`src/rtl/pipeline_pkg.sv`:
```
// Shared types and encodings for the RV32 5-stage pipeline hazard controller.
package pipeline_pkg;

  typedef enum logic [1:0] {
    RUN       = 2'd0,
    MDIV_WAIT = 2'd1,
    DMEM_WAIT = 2'd2
  } ctrl_state_e;

  localparam logic [1:0] FWD_RF = 2'b00;
  localparam logic [1:0] FWD_W  = 2'b01;
  localparam logic [1:0] FWD_M  = 2'b10;

  localparam logic [1:0] RESULT_SRC_LOAD = 2'b01;

endpackage

```
`src/rtl/forward_unit.sv`:
```
// Execute-stage operand forwarding select for one source operand.
// Memory-stage results beat writeback results; x0 is never forwarded.
module forward_unit
  import pipeline_pkg::*;
#(
  parameter int REG_FILE_ADDRESS_WIDTH = 5
) (
  input  logic [REG_FILE_ADDRESS_WIDTH-1:0] rs,
  input  logic [REG_FILE_ADDRESS_WIDTH-1:0] rd_m,
  input  logic                              reg_write_m,
  input  logic [REG_FILE_ADDRESS_WIDTH-1:0] rd_w,
  input  logic                              reg_write_w,
  output logic [1:0]                        fwd
);

  always_comb begin
    // NOTE: default assigned first so every path drives fwd and no latch is inferred.
    fwd = FWD_RF;
    if (reg_write_m && (rd_m != '0) && (rd_m == rs)) begin
      fwd = FWD_M;
    end else if (reg_write_w && (rd_w != '0) && (rd_w == rs)) begin
      fwd = FWD_W;
    end
  end

endmodule

```
`src/rtl/pipeline_ctrl.sv`:
```
// Hazard/sequencing controller: per-stage stall/flush, operand forwarding,
// mul/div and data-memory wait sequencing with a mul/div watchdog.
module pipeline_ctrl
  import pipeline_pkg::*;
#(
  parameter int REG_FILE_ADDRESS_WIDTH = 5,
  parameter int MDIV_TIMEOUT           = 64,
  parameter int CNT_WIDTH              = 32
) (
  input  logic                              clk,
  input  logic                              rst_n,
  input  logic [REG_FILE_ADDRESS_WIDTH-1:0] Rs1D,
  input  logic [REG_FILE_ADDRESS_WIDTH-1:0] Rs2D,
  input  logic [REG_FILE_ADDRESS_WIDTH-1:0] Rs1E,
  input  logic [REG_FILE_ADDRESS_WIDTH-1:0] Rs2E,
  input  logic [REG_FILE_ADDRESS_WIDTH-1:0] RdE,
  input  logic [1:0]                        ResultSrcE,
  input  logic                              PCSrcE,
  input  logic                              MulDivStartE,
  input  logic                              MulDivDoneE,
  input  logic [REG_FILE_ADDRESS_WIDTH-1:0] RdM,
  input  logic                              RegWriteM,
  input  logic                              MemAccessM,
  input  logic                              DmemReadyM,
  input  logic                              ImemReadyF,
  input  logic [REG_FILE_ADDRESS_WIDTH-1:0] RdW,
  input  logic                              RegWriteW,
  output logic                              StallF,
  output logic                              StallD,
  output logic                              StallE,
  output logic                              StallM,
  output logic                              FlushD,
  output logic                              FlushE,
  output logic                              FlushM,
  output logic                              FlushW,
  output logic [1:0]                        ForwardAE,
  output logic [1:0]                        ForwardBE,
  output logic                              MdTimeout,
  output logic [CNT_WIDTH-1:0]              StallCycles
);

  localparam int TIMER_W = $clog2(MDIV_TIMEOUT + 1);
  localparam logic [TIMER_W-1:0] TIMER_LAST = TIMER_W'(MDIV_TIMEOUT - 1);

  ctrl_state_e        state, state_next;
  logic [TIMER_W-1:0] timer, timer_next;
  logic [1:0]         fwd_a, fwd_b;

  logic dmem_wait, md_pending, timeout_now, md_busy, lw_stall, imem_wait;

  forward_unit #(.REG_FILE_ADDRESS_WIDTH(REG_FILE_ADDRESS_WIDTH)) u_fwd_a (
    .rs(Rs1E), .rd_m(RdM), .reg_write_m(RegWriteM), .rd_w(RdW), .reg_write_w(RegWriteW), .fwd(fwd_a)
  );

  forward_unit #(.REG_FILE_ADDRESS_WIDTH(REG_FILE_ADDRESS_WIDTH)) u_fwd_b (
    .rs(Rs2E), .rd_m(RdM), .reg_write_m(RegWriteM), .rd_w(RdW), .reg_write_w(RegWriteW), .fwd(fwd_b)
  );

  assign ForwardAE = rst_n ? fwd_a : FWD_RF;
  assign ForwardBE = rst_n ? fwd_b : FWD_RF;

  assign dmem_wait   = MemAccessM && !DmemReadyM;
  assign md_pending  = MulDivStartE && !MulDivDoneE;
  assign timeout_now = (state == MDIV_WAIT) && (timer == TIMER_LAST);
  assign md_busy     = (MulDivStartE || (state == MDIV_WAIT)) && !MulDivDoneE && !timeout_now;
  assign lw_stall    = (ResultSrcE == RESULT_SRC_LOAD) && (RdE != '0) && ((RdE == Rs1D) || (RdE == Rs2D));
  assign imem_wait   = !ImemReadyF;

  // Priority encoder: exactly one hazard class acts per cycle, so a flush
  // never lands on a stage that is being held.
  always_comb begin
    {StallF, StallD, StallE, StallM} = '0;
    {FlushD, FlushE, FlushM, FlushW} = '0;
    if (!rst_n) begin
      {FlushD, FlushE, FlushM, FlushW} = '1;
    end else if (dmem_wait) begin
      {StallF, StallD, StallE, StallM} = '1;
      FlushW = 1'b1;
    end else if (md_busy) begin
      {StallF, StallD, StallE} = '1;
      FlushM = 1'b1;
    end else if (PCSrcE) begin
      FlushD = 1'b1;
      FlushE = 1'b1;
    end else if (lw_stall) begin
      StallF = 1'b1;
      StallD = 1'b1;
      FlushE = 1'b1;
    end else if (imem_wait) begin
      StallF = 1'b1;
      FlushD = 1'b1;
    end
  end

  always_comb begin
    state_next = state;
    unique case (state)
      RUN: begin
        if (dmem_wait)       state_next = DMEM_WAIT;
        else if (md_pending) state_next = MDIV_WAIT;
      end
      MDIV_WAIT: begin
        if (dmem_wait)                       state_next = DMEM_WAIT;
        else if (MulDivDoneE || timeout_now) state_next = RUN;
      end
      DMEM_WAIT: begin
        if (!dmem_wait) state_next = md_pending ? MDIV_WAIT : RUN;
      end
      default: state_next = RUN;
    endcase
  end

  // The watchdog timer survives a data-memory wait that interrupts a mul/div
  // so the total mul/div time stays bounded; it clears once back in RUN.
  always_comb begin
    timer_next = '0;
    unique case (state)
      MDIV_WAIT: begin
        if (state_next == MDIV_WAIT)      timer_next = timer + TIMER_W'(1);
        else if (state_next == DMEM_WAIT) timer_next = timer;
      end
      DMEM_WAIT: begin
        if (state_next != RUN) timer_next = timer;
      end
      default: timer_next = '0;
    endcase
  end

  // NOTE: sequential state uses non-blocking assignments only, so every
  // register samples pre-edge values regardless of statement order.
  always_ff @(posedge clk or negedge rst_n) begin
    if (!rst_n) begin
      state       <= RUN;
      timer       <= '0;
      MdTimeout   <= 1'b0;
      StallCycles <= '0;
    end else begin
      state <= state_next;
      timer <= timer_next;
      if (timeout_now) MdTimeout <= 1'b1;
      if (StallF && (StallCycles != '1)) StallCycles <= StallCycles + CNT_WIDTH'(1);
    end
  end

endmodule

```
`config.mk`:
```
export PLATFORM = asap7
export DESIGN_NAME = pipeline_ctrl
export DESIGN_NICKNAME = d
export VERILOG_FILES = /design/src/rtl/pipeline_pkg.sv /design/src/rtl/forward_unit.sv /design/src/rtl/pipeline_ctrl.sv
export SDC_FILE = /design/constraint.sdc
export NUM_CORES = 1
export LEC_CHECK = 0
export BUFFER_PORTS_ARGS = -buffer_cell BUFx2_ASAP7_75t_R
export CORE_MARGIN = 1
export CORE_UTILIZATION = 40
export CORNER = BC
export CTS_BUF_LIST = BUFx16f_ASAP7_75t_R
export DETAILED_ROUTE_END_ITERATION = 16
export PLACE_DENSITY = 0.72
export REMOVE_ABC_BUFFERS = 1
export SYNTH_ARGS = -nofsm -noshare
export SYNTH_HDL_FRONTEND = slang
export SYNTH_SLANG_ARGS = --single-unit
```
`constraint.sdc`:
```
# times in ps, capacitances in fF
create_clock -name clk -period 410 [get_ports clk]
set_input_delay 102.5 -clock clk [delete_from_list [all_inputs] [get_ports clk]]
set_output_delay 102.5 -clock clk [all_outputs]
set_load 1 [all_outputs]
```
==> results of run 1 <==
==> Yosys cell counts (all sizes together) <==
cell | number | area share
AND2 | 7 | 0.015
AND3 | 16 | 0.035
AND4 | 10 | 0.024
AND5 | 5 | 0.014
AO21 | 13 | 0.027
AO22 | 3 | 0.0094
AO32 | 3 | 0.0084
AOI21 | 7 | 0.020
AOI211 | 1 | 0.0042
AOI221 | 1 | 0.0049
BUF | 8 | 0.016
DFFASRHQN | 42 | 0.38
INV | 53 | 0.056
NAND2 | 4 | 0.0084
NAND3 | 1 | 0.0038
NOR2 | 15 | 0.031
NOR3 | 3 | 0.012
OA21 | 9 | 0.022
OR2 | 5 | 0.010
OR3 | 15 | 0.031
OR4 | 12 | 0.029
OR5 | 12 | 0.033
TIEHI | 1 | 0.0010
XNOR2 | 42 | 0.16
XOR2 | 10 | 0.038
==> power groups by stage <==
| stage | clock network, mW | logic (mW) | registers [mW] |
|---|---|---|---|
| 2_1_floorplan | 0 | 0.119 | 0.205 |
| 5_1_grt | 0.184 | 0.188 | 0.209 |
| 3_3_place_gp | 0 | 0.178 | 0.208 |
| 6_report | 0.178 | 0.178 | 0.206 |
| 3_5_place_dp | 0 | 0.180 | 0.209 |
| 4_1_cts | 0.180 | 0.180 | 0.207 |
==> per-stage QoR <==
step                      power [mW]  setup WS, ps  cells  hold slack [ps]
final                          0.563          43.2    507             38.2
after global placement         0.386          50.0    499             37.9
after detailed placement       0.389          47.1    499             37.3
after floorplan                0.324          37.3    331             36.0
after CTS                      0.567          47.0    507             38.2
after global routing           0.582          37.7    507             40.1
==> per-layer routing <==
| layer | up-vias | wire length (µm) | track usage |
|---|---|---|---|
| M7 | - | 0 | 0 |
| M6 | 0 | 0 | 0 |
| M5 | 0 | 39 | 0.0210 |
| M4 | 51 | 94 | 0.0348 |
| M3 | 179 | 401 | 0.136 |
| M2 | 1672 | 304 | 0.154 |
| M1 | 1217 | - | - |
==> worst max-delay path, cell delays in order, from the launching register on <==
cell and delay [ps]:
DFFASRHQNx1 51, OR5x1 40, OR5x1 42, AO32x1 32, AOI221x1 21, INVx3 20, BUFx2 21
==> path summary, 6_finish.rpt <==
| kind | start | end | cells past startpoint | slack (ps) |
|---|---|---|---|---|
| worst max-delay path | timer[0] | StallF | 6 | 43 |
| worst min-delay path | MdTimeout | MdTimeout | 1 | 38 |
| worst max register to register | StallCycles[1] | StallCycles[28] | 6 | 128 |
| worst min register to register | MdTimeout | MdTimeout | 1 | 38 |
| max in group asynchronous | rst_n | state[1] | 2 | 300 |
| min in group asynchronous | rst_n | StallCycles[29] | 2 | 90 |
==> layout make-up <==
| class | count | area [µm²] | share of cell area |
|---|---|---|---|
| inverter | 53 | 2.35 | 0.0436 |
| tie | 42 | 1.84 | 0.0342 |
| tap | 74 | 2.16 | 0.0401 |
| sequential | 42 | 15.9 | 0.296 |
| multi-input combinational | 194 | 22.8 | 0.424 |
| timing repair buffer | 94 | 6.90 | 0.128 |
| clock inverter | 3 | 0.204 | 0.00380 |
| clock buffer | 5 | 1.60 | 0.0298 |
==> state kept, by name, indices dropped and copies added, names as in the netlist <==
register / flops
MdTimeout: 1
StallCycles: 32
state: 2
timer: 7
==> cell families after synthesis <==
group / Yosys count / share of synthesized area
DFF: 42 / 0.381
buffers and inverters: 61 / 0.0722
xor gates and xnor gates: 52 / 0.203
and+or+nand+nor: 105 / 0.247
other: 1 / 0.00105
AOI/OAI and AO/OA: 37 / 0.0956
==> placed cells by master (no fill, tap or decap), types with 4 or more instances in the layout <==
cell type | synthesis | layout
BUFx2 | 6 | 91
INVx1 | 52 | 53
DFFASRHQNx1 | 42 | 42
TIEHIx1 | 1 | 42
XNOR2x2 | 32 | 32
NOR2x1 | 15 | 15
OR3x1 | 15 | 15
AND3x1 | 13 | 13
AO21x1 | 13 | 13
OR5x1 | 12 | 12
OR4x1 | 12 | 12
AND4x1 | 10 | 10
XOR2x2 | 10 | 10
XNOR2x1 | 10 | 10
OA21x2 | 9 | 9
AND2x2 | 7 | 7
AOI21x1 | 7 | 7
AND5x1 | 5 | 5
OR2x2 | 5 | 5
BUFx16f | 0 | 5
NAND2x1 | 4 | 4
==> impl_metrics.yaml, run 1 <==
route:
  postRouteAntennaNets: 0
  drc_errors: 0
  drt-total-wl_um: 839
  drt-initial-drc-count: 95
  wire_per_inst_um: 1.65
  dr_total_vias: 3119
  firstDrtPassIters: 3
  routed_via_density: 6.15
setup_path:
  path_class: "reg -> out"
  path_max_fanout: 17
  critical_path_arrival_ps: 264
  start_kind: "flop"
  worst_ep_required_time_ps: 308
  crit_path_end_kind: "output port"
clock_tree:
  clkTransAtPathRegs_ps: 9
  cts_buffer_depth: 2
  htree_num_levels: 2
  cts_resized: 0
  cts_inserted_buffers: 5
  clkSinkCount: 42
  clkLatencyLatePin_ps: 32
  holdBufCountCts: 0
  cts-root-buf: "BUFx16f"
  cts_tree: "built"
  cts_setup_buffers: 0
synth:
  syn_area_per_cell_um2: 0.140
  syn_inst: 298
  synth-seq-cells: 42
  synth_area_um2: 41.8
  synth_warnings: 1
  ys_seq_area_frac: 0.381
  yosysUniqueCellTypes: 30
grt:
  grt_pass1_vias: 3087
  overflow: 0
  track_usage: 0.0703
  grt_max_degree: 29
  grt_pass1_wl_um: 1410
layout:
  drive_gt1_frac: 0.388
  layout.nets: 479
  area.growth.synth_to_final_pct: 28.7
  final_util: 0.530
  insertedDiodeCount: 0
  design_area_um2: 53.8
  fillers: 538
floorplanning:
  fp.dieArea_um2: 149
  core_um2: 101
  die_y_um: 12.2
  ios: 92
  start_util: 0.412
  row_count: 37
  die_w_um: 12.2
power:
  combPwrFrac: 0.317
  peakVddDrop_mv: 4.61
  power_frac_seq: 0.366
  p_leak_nw: 31.8
  clockPowerShare: 0.317
  power.internal_mw: 0.388
  p_sw_frac: 0.311
  power_density_mw_per_mm2: 10500
  power.switching_mw: 0.175
place:
  gp_congestion: 0.560
  placed_area_um2: 52.0
  port_buffers: 91
  place_hpwl_um: 684
run:
  maxCapViolCount: 0
timing:
  worst_slew_pin_slew_ps: 75.3
  fin_crit_sh: 0.895
  setup_violations: 0
  hold_violations: 0
  drv_slew: 0
  timing.fmax_mhz: 2730
  rsz0062_at_grt: "no"
  finalSetupTns_ps: 0
  fin_crit_ps: 367
  max_slew_margin: 0.765
  skew_ps: 2.32
worst_hold_path:
  hp-class: "reg -> reg"
status:
  status: "completed"
Power figures use the tool's default switching activity.
==> run 2, diff against run 1 <==
==> constraint.sdc (replaced) <==
# times in ps, capacitances in fF
create_clock -name clk -period 460 [get_ports clk]
set_input_delay 115 -clock clk [delete_from_list [all_inputs] [get_ports clk]]
set_output_delay 115 -clock clk [all_outputs]
set_load 1 [all_outputs]
==> run 2 against run 1 <==
Net effect: worst hold slack got worse by 0.52 ps; count of clock-buffer cells in the layout unchanged; clock skew is 1.2 ps higher; critical path depth grew 1; highest routed layer unchanged; utilization did not move; first-iteration DRC count decreased by 36%; total power down 11%; setup slack improved by 27 ps; non-clock buffer count unchanged; global-route usage down 0.069 points.
==> impl_metrics.yaml, run 2 (synthesis gave the netlist of run 1 again) <==
grt:
  track_usage: 0.0696
  grt_pass1_vias: 3117
  use_m4: 0.0350
  gr-usage-m2: 0.143
  m3_usage: 0.137
  busiest_layer: "M2"
  grt_pass1_wl_um: 1380
  overflow: 0
  grt_max_degree: 29
timing:
  drv_slew: 0
  worst_slack_ps: 70.1
  skew_ps: 3.56
  finalSetupTns_ps: 0
  rsz0062_at_grt: "no"
  hold_violations: 0
  fin_crit_ps: 390
  timing.fmax_mhz: 2570
  max_slew_margin: 0.770
  worst_slew_pin_slew_ps: 73.6
  fin_crit_sh: 0.848
  setup_violations: 0
place:
  dpl.cell_count: 499
  placed_area_um2: 52.0
  place_hpwl_um: 693
  port_buffers: 91
  place_ws_ps: 72.7
  gp_congestion: 0.564
floorplanning:
  fp.dieArea_um2: 149
  die_w_um: 12.2
  start_util: 0.412
  core_um2: 101
  ios: 92
  die_y_um: 12.2
  row_count: 37
clock_tree:
  clkLatencyLatePin_ps: 33
  clkSinkCount: 42
  cts_setup_buffers: 0
  holdBufCountCts: 0
  cts_inserted_buffers: 5
  cts-root-buf: "BUFx16f"
  htree_num_levels: 2
  cts_buffer_depth: 2
  cts_resized: 0
  cts_tree: "built"
  clkTransAtPathRegs_ps: 9
layout:
  insertedDiodeCount: 0
  largest_register_ffs: 32
  regMostFlops: "StallCycles"
  fillers: 560
  post_layout_nonfiller_instances: 507
  area.growth.synth_to_final_pct: 28.7
  mostFrequentLayoutCells: "BUFx2, INVx1, DFFASRHQNx1, TIEHIx1, XNOR2x2"
  drive_gt1_frac: 0.388
  layout.nets: 479
  top_regs: "StallCycles: 32 flops, timer: 7 flops, state: 2 flops"
  layout_commonest_cell: "BUFx2"
  design_area_um2: 53.8
route:
  routed_via_density: 6.22
  wire_per_inst_um: 1.67
  drc_errors: 0
  dr_total_vias: 3154
  firstDrtPassIters: 4
  postRouteAntennaNets: 0
  drt-total-wl_um: 846
  drt-initial-drc-count: 61
worst_hold_path:
  hp-class: "reg -> reg"
  hold_depth: 1
  worstHoldStart: "MdTimeout"
  holdPathEnd: "MdTimeout"
power:
  p_leak_nw: 31.8
  peakVddDrop_mv: 5.31
  power_density_mw_per_mm2: 9320
setup_path:
  start_kind: "primary input"
  r2r_end: "StallCycles[28]"
  worst_ep_required_time_ps: 345
  path_class: "in -> out"
  crit_path_start: "RdE[4]"
  rr_startpoint: "StallCycles[1]"
  path_max_fanout: 17
  critical_path_arrival_ps: 275
  r2r_slack_ps: 180
  crit_path_end_kind: "output port"
  worstRegToRegCells: 6
run:
  maxCapViolCount: 0
status:
  status: "completed"
==> run 2: worst max-delay path: stages <==
cell      delay (ps)
BUFx2             14
XOR2x2            19
OR5x1             38
AOI211x1          17
AOI221x1          21
INVx3             26
BUFx2             20
==> run 2: layer usage <==
metal  up-vias  routed length [µm]  share of wire
M1        1221                   -              -
M2        1674                 298           0.35
M3         208                 394           0.47
M4          51                 101           0.12
M5           0                  51          0.060
M6           0                   0              0
M7           -                   0              0
==> run 2: layout make-up <==
type / count / area [µm²] / area share
Clock buffer: 5 / 1.60 / 0.0298
Multi-Input combinational cell: 194 / 22.8 / 0.424
Tap cell: 74 / 2.16 / 0.0401
Sequential cell: 42 / 15.9 / 0.296
Inverter: 53 / 2.35 / 0.0436
Timing Repair Buffer: 94 / 6.90 / 0.128
Tie cell: 42 / 1.84 / 0.0342
Clock inverter: 3 / 0.204 / 0.00380
==> run 2: worst max-delay path by stage <==
stage | end | slack, ps | depth (start not counted)
final | StallF | 70 | 7
after global routing | StallF | 63 | 7
after CTS | StallF | 72 | 7
after detailed placement | StallF | 73 | 7
after global placement | StallF | 75 | 7
after floorplan | StallF | 62 | 5
==> run 2: through the flow <==
stage	power [mW]	util	hold slack [ps]
after floorplan	0.289	-	36.0
after global placement	0.344	0.513	37.5
after detailed placement	0.347	0.513	37.2
after CTS	0.506	0.530	38.1
after global routing	0.518	0.530	38.5
final	0.501	0.530	37.7
==> run 2: report_power, final <==
group | total [mW] | internal, mW | switching (mW)
sequential | 0.184 | 0.153 | 0.0307
clock | 0.158 | 0.102 | 0.0565
combinational | 0.159 | 0.0903 | 0.0688
total | 0.501 | 0.345 | 0.156
==> run 3, diff against run 2 <==
--- a/config.mk
+++ b/config.mk
@@ -11,7 +11,7 @@
 export CORNER = BC
 export CTS_BUF_LIST = BUFx16f_ASAP7_75t_R
 export DETAILED_ROUTE_END_ITERATION = 16
-export PLACE_DENSITY = 0.72
+export PLACE_DENSITY = 0.74
 export REMOVE_ABC_BUFFERS = 1
 export SYNTH_ARGS = -nofsm -noshare
 export SYNTH_HDL_FRONTEND = slang
==> constraint.sdc (replaced) <==
# times in ps, capacitances in fF
create_clock -name clk -period 325 [get_ports clk]
set_input_delay 81.25 -clock clk [delete_from_list [all_inputs] [get_ports clk]]
set_output_delay 81.25 -clock clk [all_outputs]
set_load 1 [all_outputs]
==> run 3 against run 2 <==
Net effect: via count is 0.60% higher; global-route usage up 0.16 points; first-iteration DRC count decreased by 23%; sequential share of layout area shrank 0.30 points; clock skew fell by 1.1 ps; largest cell class unchanged.
==> impl_metrics.yaml, run 3 (synthesis gave the netlist of run 1 again) <==
route:
  drt-initial-drc-count: 47
  postRouteAntennaNets: 0
  routed_via_density: 6.19
  drt-total-wl_um: 854
  wire_per_inst_um: 1.66
  drc_errors: 0
  dr_total_vias: 3173
  firstDrtPassIters: 2
setup_path:
  start_kind: "flop"
  cp_common_cell: "OR5x1"
  crit_chain: "OR5x1, OR5x1, AO32x1, AND2x2, INVx1, OA21x2, BUFx3"
  cpPeakStageDelay_ps: 44
  worst_ep_required_time_ps: 244
  crit_path_top_delay_cell: "DFFASRHQNx1"
  critical_path_arrival_ps: 240
  crit_path_end_kind: "output port"
  path_max_fanout: 3
  path_class: "reg -> out"
floorplanning:
  core_um2: 101
  start_util: 0.412
  die_w_um: 12.2
  fp.dieArea_um2: 149
  ios: 92
  die_y_um: 12.2
  row_count: 37
layout:
  layout_commonest_cell: "BUFx2"
  regMostFlops: "StallCycles"
  final_util: 0.536
  insertedDiodeCount: 0
  fillers: 520
  top_regs: "StallCycles: 32 flops, timer: 7 flops, state: 2 flops"
  regArea_um2: 15.9
  layout.nets: 485
  drive_gt1_frac: 0.396
  multi_input_area_um2: 22.8
  largest_register_ffs: 32
  mostFrequentLayoutCells: "BUFx2, INVx1, DFFASRHQNx1, TIEHIx1, XNOR2x2"
  area.growth.synth_to_final_pct: 30.0
place:
  gp_congestion: 0.551
  place_hpwl_um: 698
  port_buffers: 91
  place_ws_ps: 25.3
clock_tree:
  cts_tree: "built"
  clkTransAtPathRegs_ps: 9
  clkLatencyLatePin_ps: 32
  cts_buffer_depth: 2
  clkSinkCount: 42
  cts-root-buf: "BUFx16f"
  htree_num_levels: 2
  cts_inserted_buffers: 5
worst_hold_path:
  hp-class: "reg -> reg"
grt:
  grt_pass1_vias: 3117
  grt_pass1_wl_um: 1420
  track_usage: 0.0712
  overflow: 0
  grt_max_degree: 44
power:
  power_density_mw_per_mm2: 13100
  p_leak_nw: 32.7
  peakVddDrop_mv: 4.70
timing:
  timing.fmax_mhz: 3120
  setup_violations: 0
  fin_crit_ps: 321
  rsz0062_at_grt: "yes"
  skew_ps: 2.41
  max_slew_margin: 0.702
  worst_slew_pin_slew_ps: 95.3
  drv_slew: 0
  worst_slack_ps: 4.05
  hold_violations: 0
  fin_crit_sh: 0.988
run:
  maxCapViolCount: 0
status:
  status: "completed"
[run 3: cell count changes in the layout (fill, tap and decap cells not counted)]
cell and change:
BUFx3 +8, BUFx2 -2
[run 3: worst max-delay path, delay by kind of cell, from the launching register on]
family          cells  cell delay, ps
flops               1              44
compound gates      2              45
buf+inv             2              18
simple gates        3              99
[run 3: through the flow]
step / hold slack, ps / total power, mW / std cells / area [µm²] / TNS (ps)
6_report: 39.1 / 0.712 / 513 / 54.3 / 0
2_1_floorplan: 36.0 / 0.408 / 331 / 42.9 / -5.16
5_1_grt: 39.3 / 0.736 / 513 / 54.3 / -3.19
3_5_place_dp: 37.6 / 0.491 / 500 / 52.1 / 0
3_3_place_gp: 37.5 / 0.487 / 500 / 52.1 / 0
4_1_cts: 38.5 / 0.716 / 509 / 54.0 / 0
[run 3: cell type report]
type / count / share of cell area
inverters: 53 / 0.0432
multi-input cells: 194 / 0.420
flip-flops and latches: 42 / 0.293
clock inverters: 3 / 0.00376
repair buffers: 100 / 0.137
clock buffers: 5 / 0.0295
well taps: 74 / 0.0397
tie cells: 42 / 0.0338
[run 3: path summary, 6_finish.rpt]
kind / cells after the start / to / slack (ps) / from
worst max register to register: 5 / StallCycles[4] / 47 / StallCycles[1]
max in group asynchronous: 2 / StallCycles[27] / 210 / rst_n
worst min-delay path: 1 / MdTimeout / 39 / MdTimeout
worst min register to register: 1 / MdTimeout / 39 / MdTimeout
worst max-delay path: 7 / FlushE / 4 / timer[2]
min in group asynchronous: 2 / StallCycles[14] / 89 / rst_n
[run 3: power by group]
part	internal, mW	leakage (nW)	total [mW]	switching (mW)
Combinational	0.129	25.9	0.227	0.0979
Sequential	0.217	5.01	0.260	0.0432
Clock	0.144	1.76	0.224	0.0804
[run 3: metal layers]
metal | share of wire | track usage | wire length (µm) | up-vias
M7 | 0 | 0 | 0 | -
M6 | 0 | 0 | 0 | 0
M5 | 0.048 | 0.0232 | 41 | 0
M4 | 0.12 | 0.0329 | 105 | 47
M3 | 0.48 | 0.140 | 407 | 201
M2 | 0.35 | 0.153 | 299 | 1691
M1 | - | - | - | 1234
[run 3: repair_timing]
action,CTS,global route
setup buffers,1,4
hold buffers,0,0
gates resized for setup,0,2
hold endpoints to repair,0,0
setup endpoints to repair,1,1
pin swaps,2,5
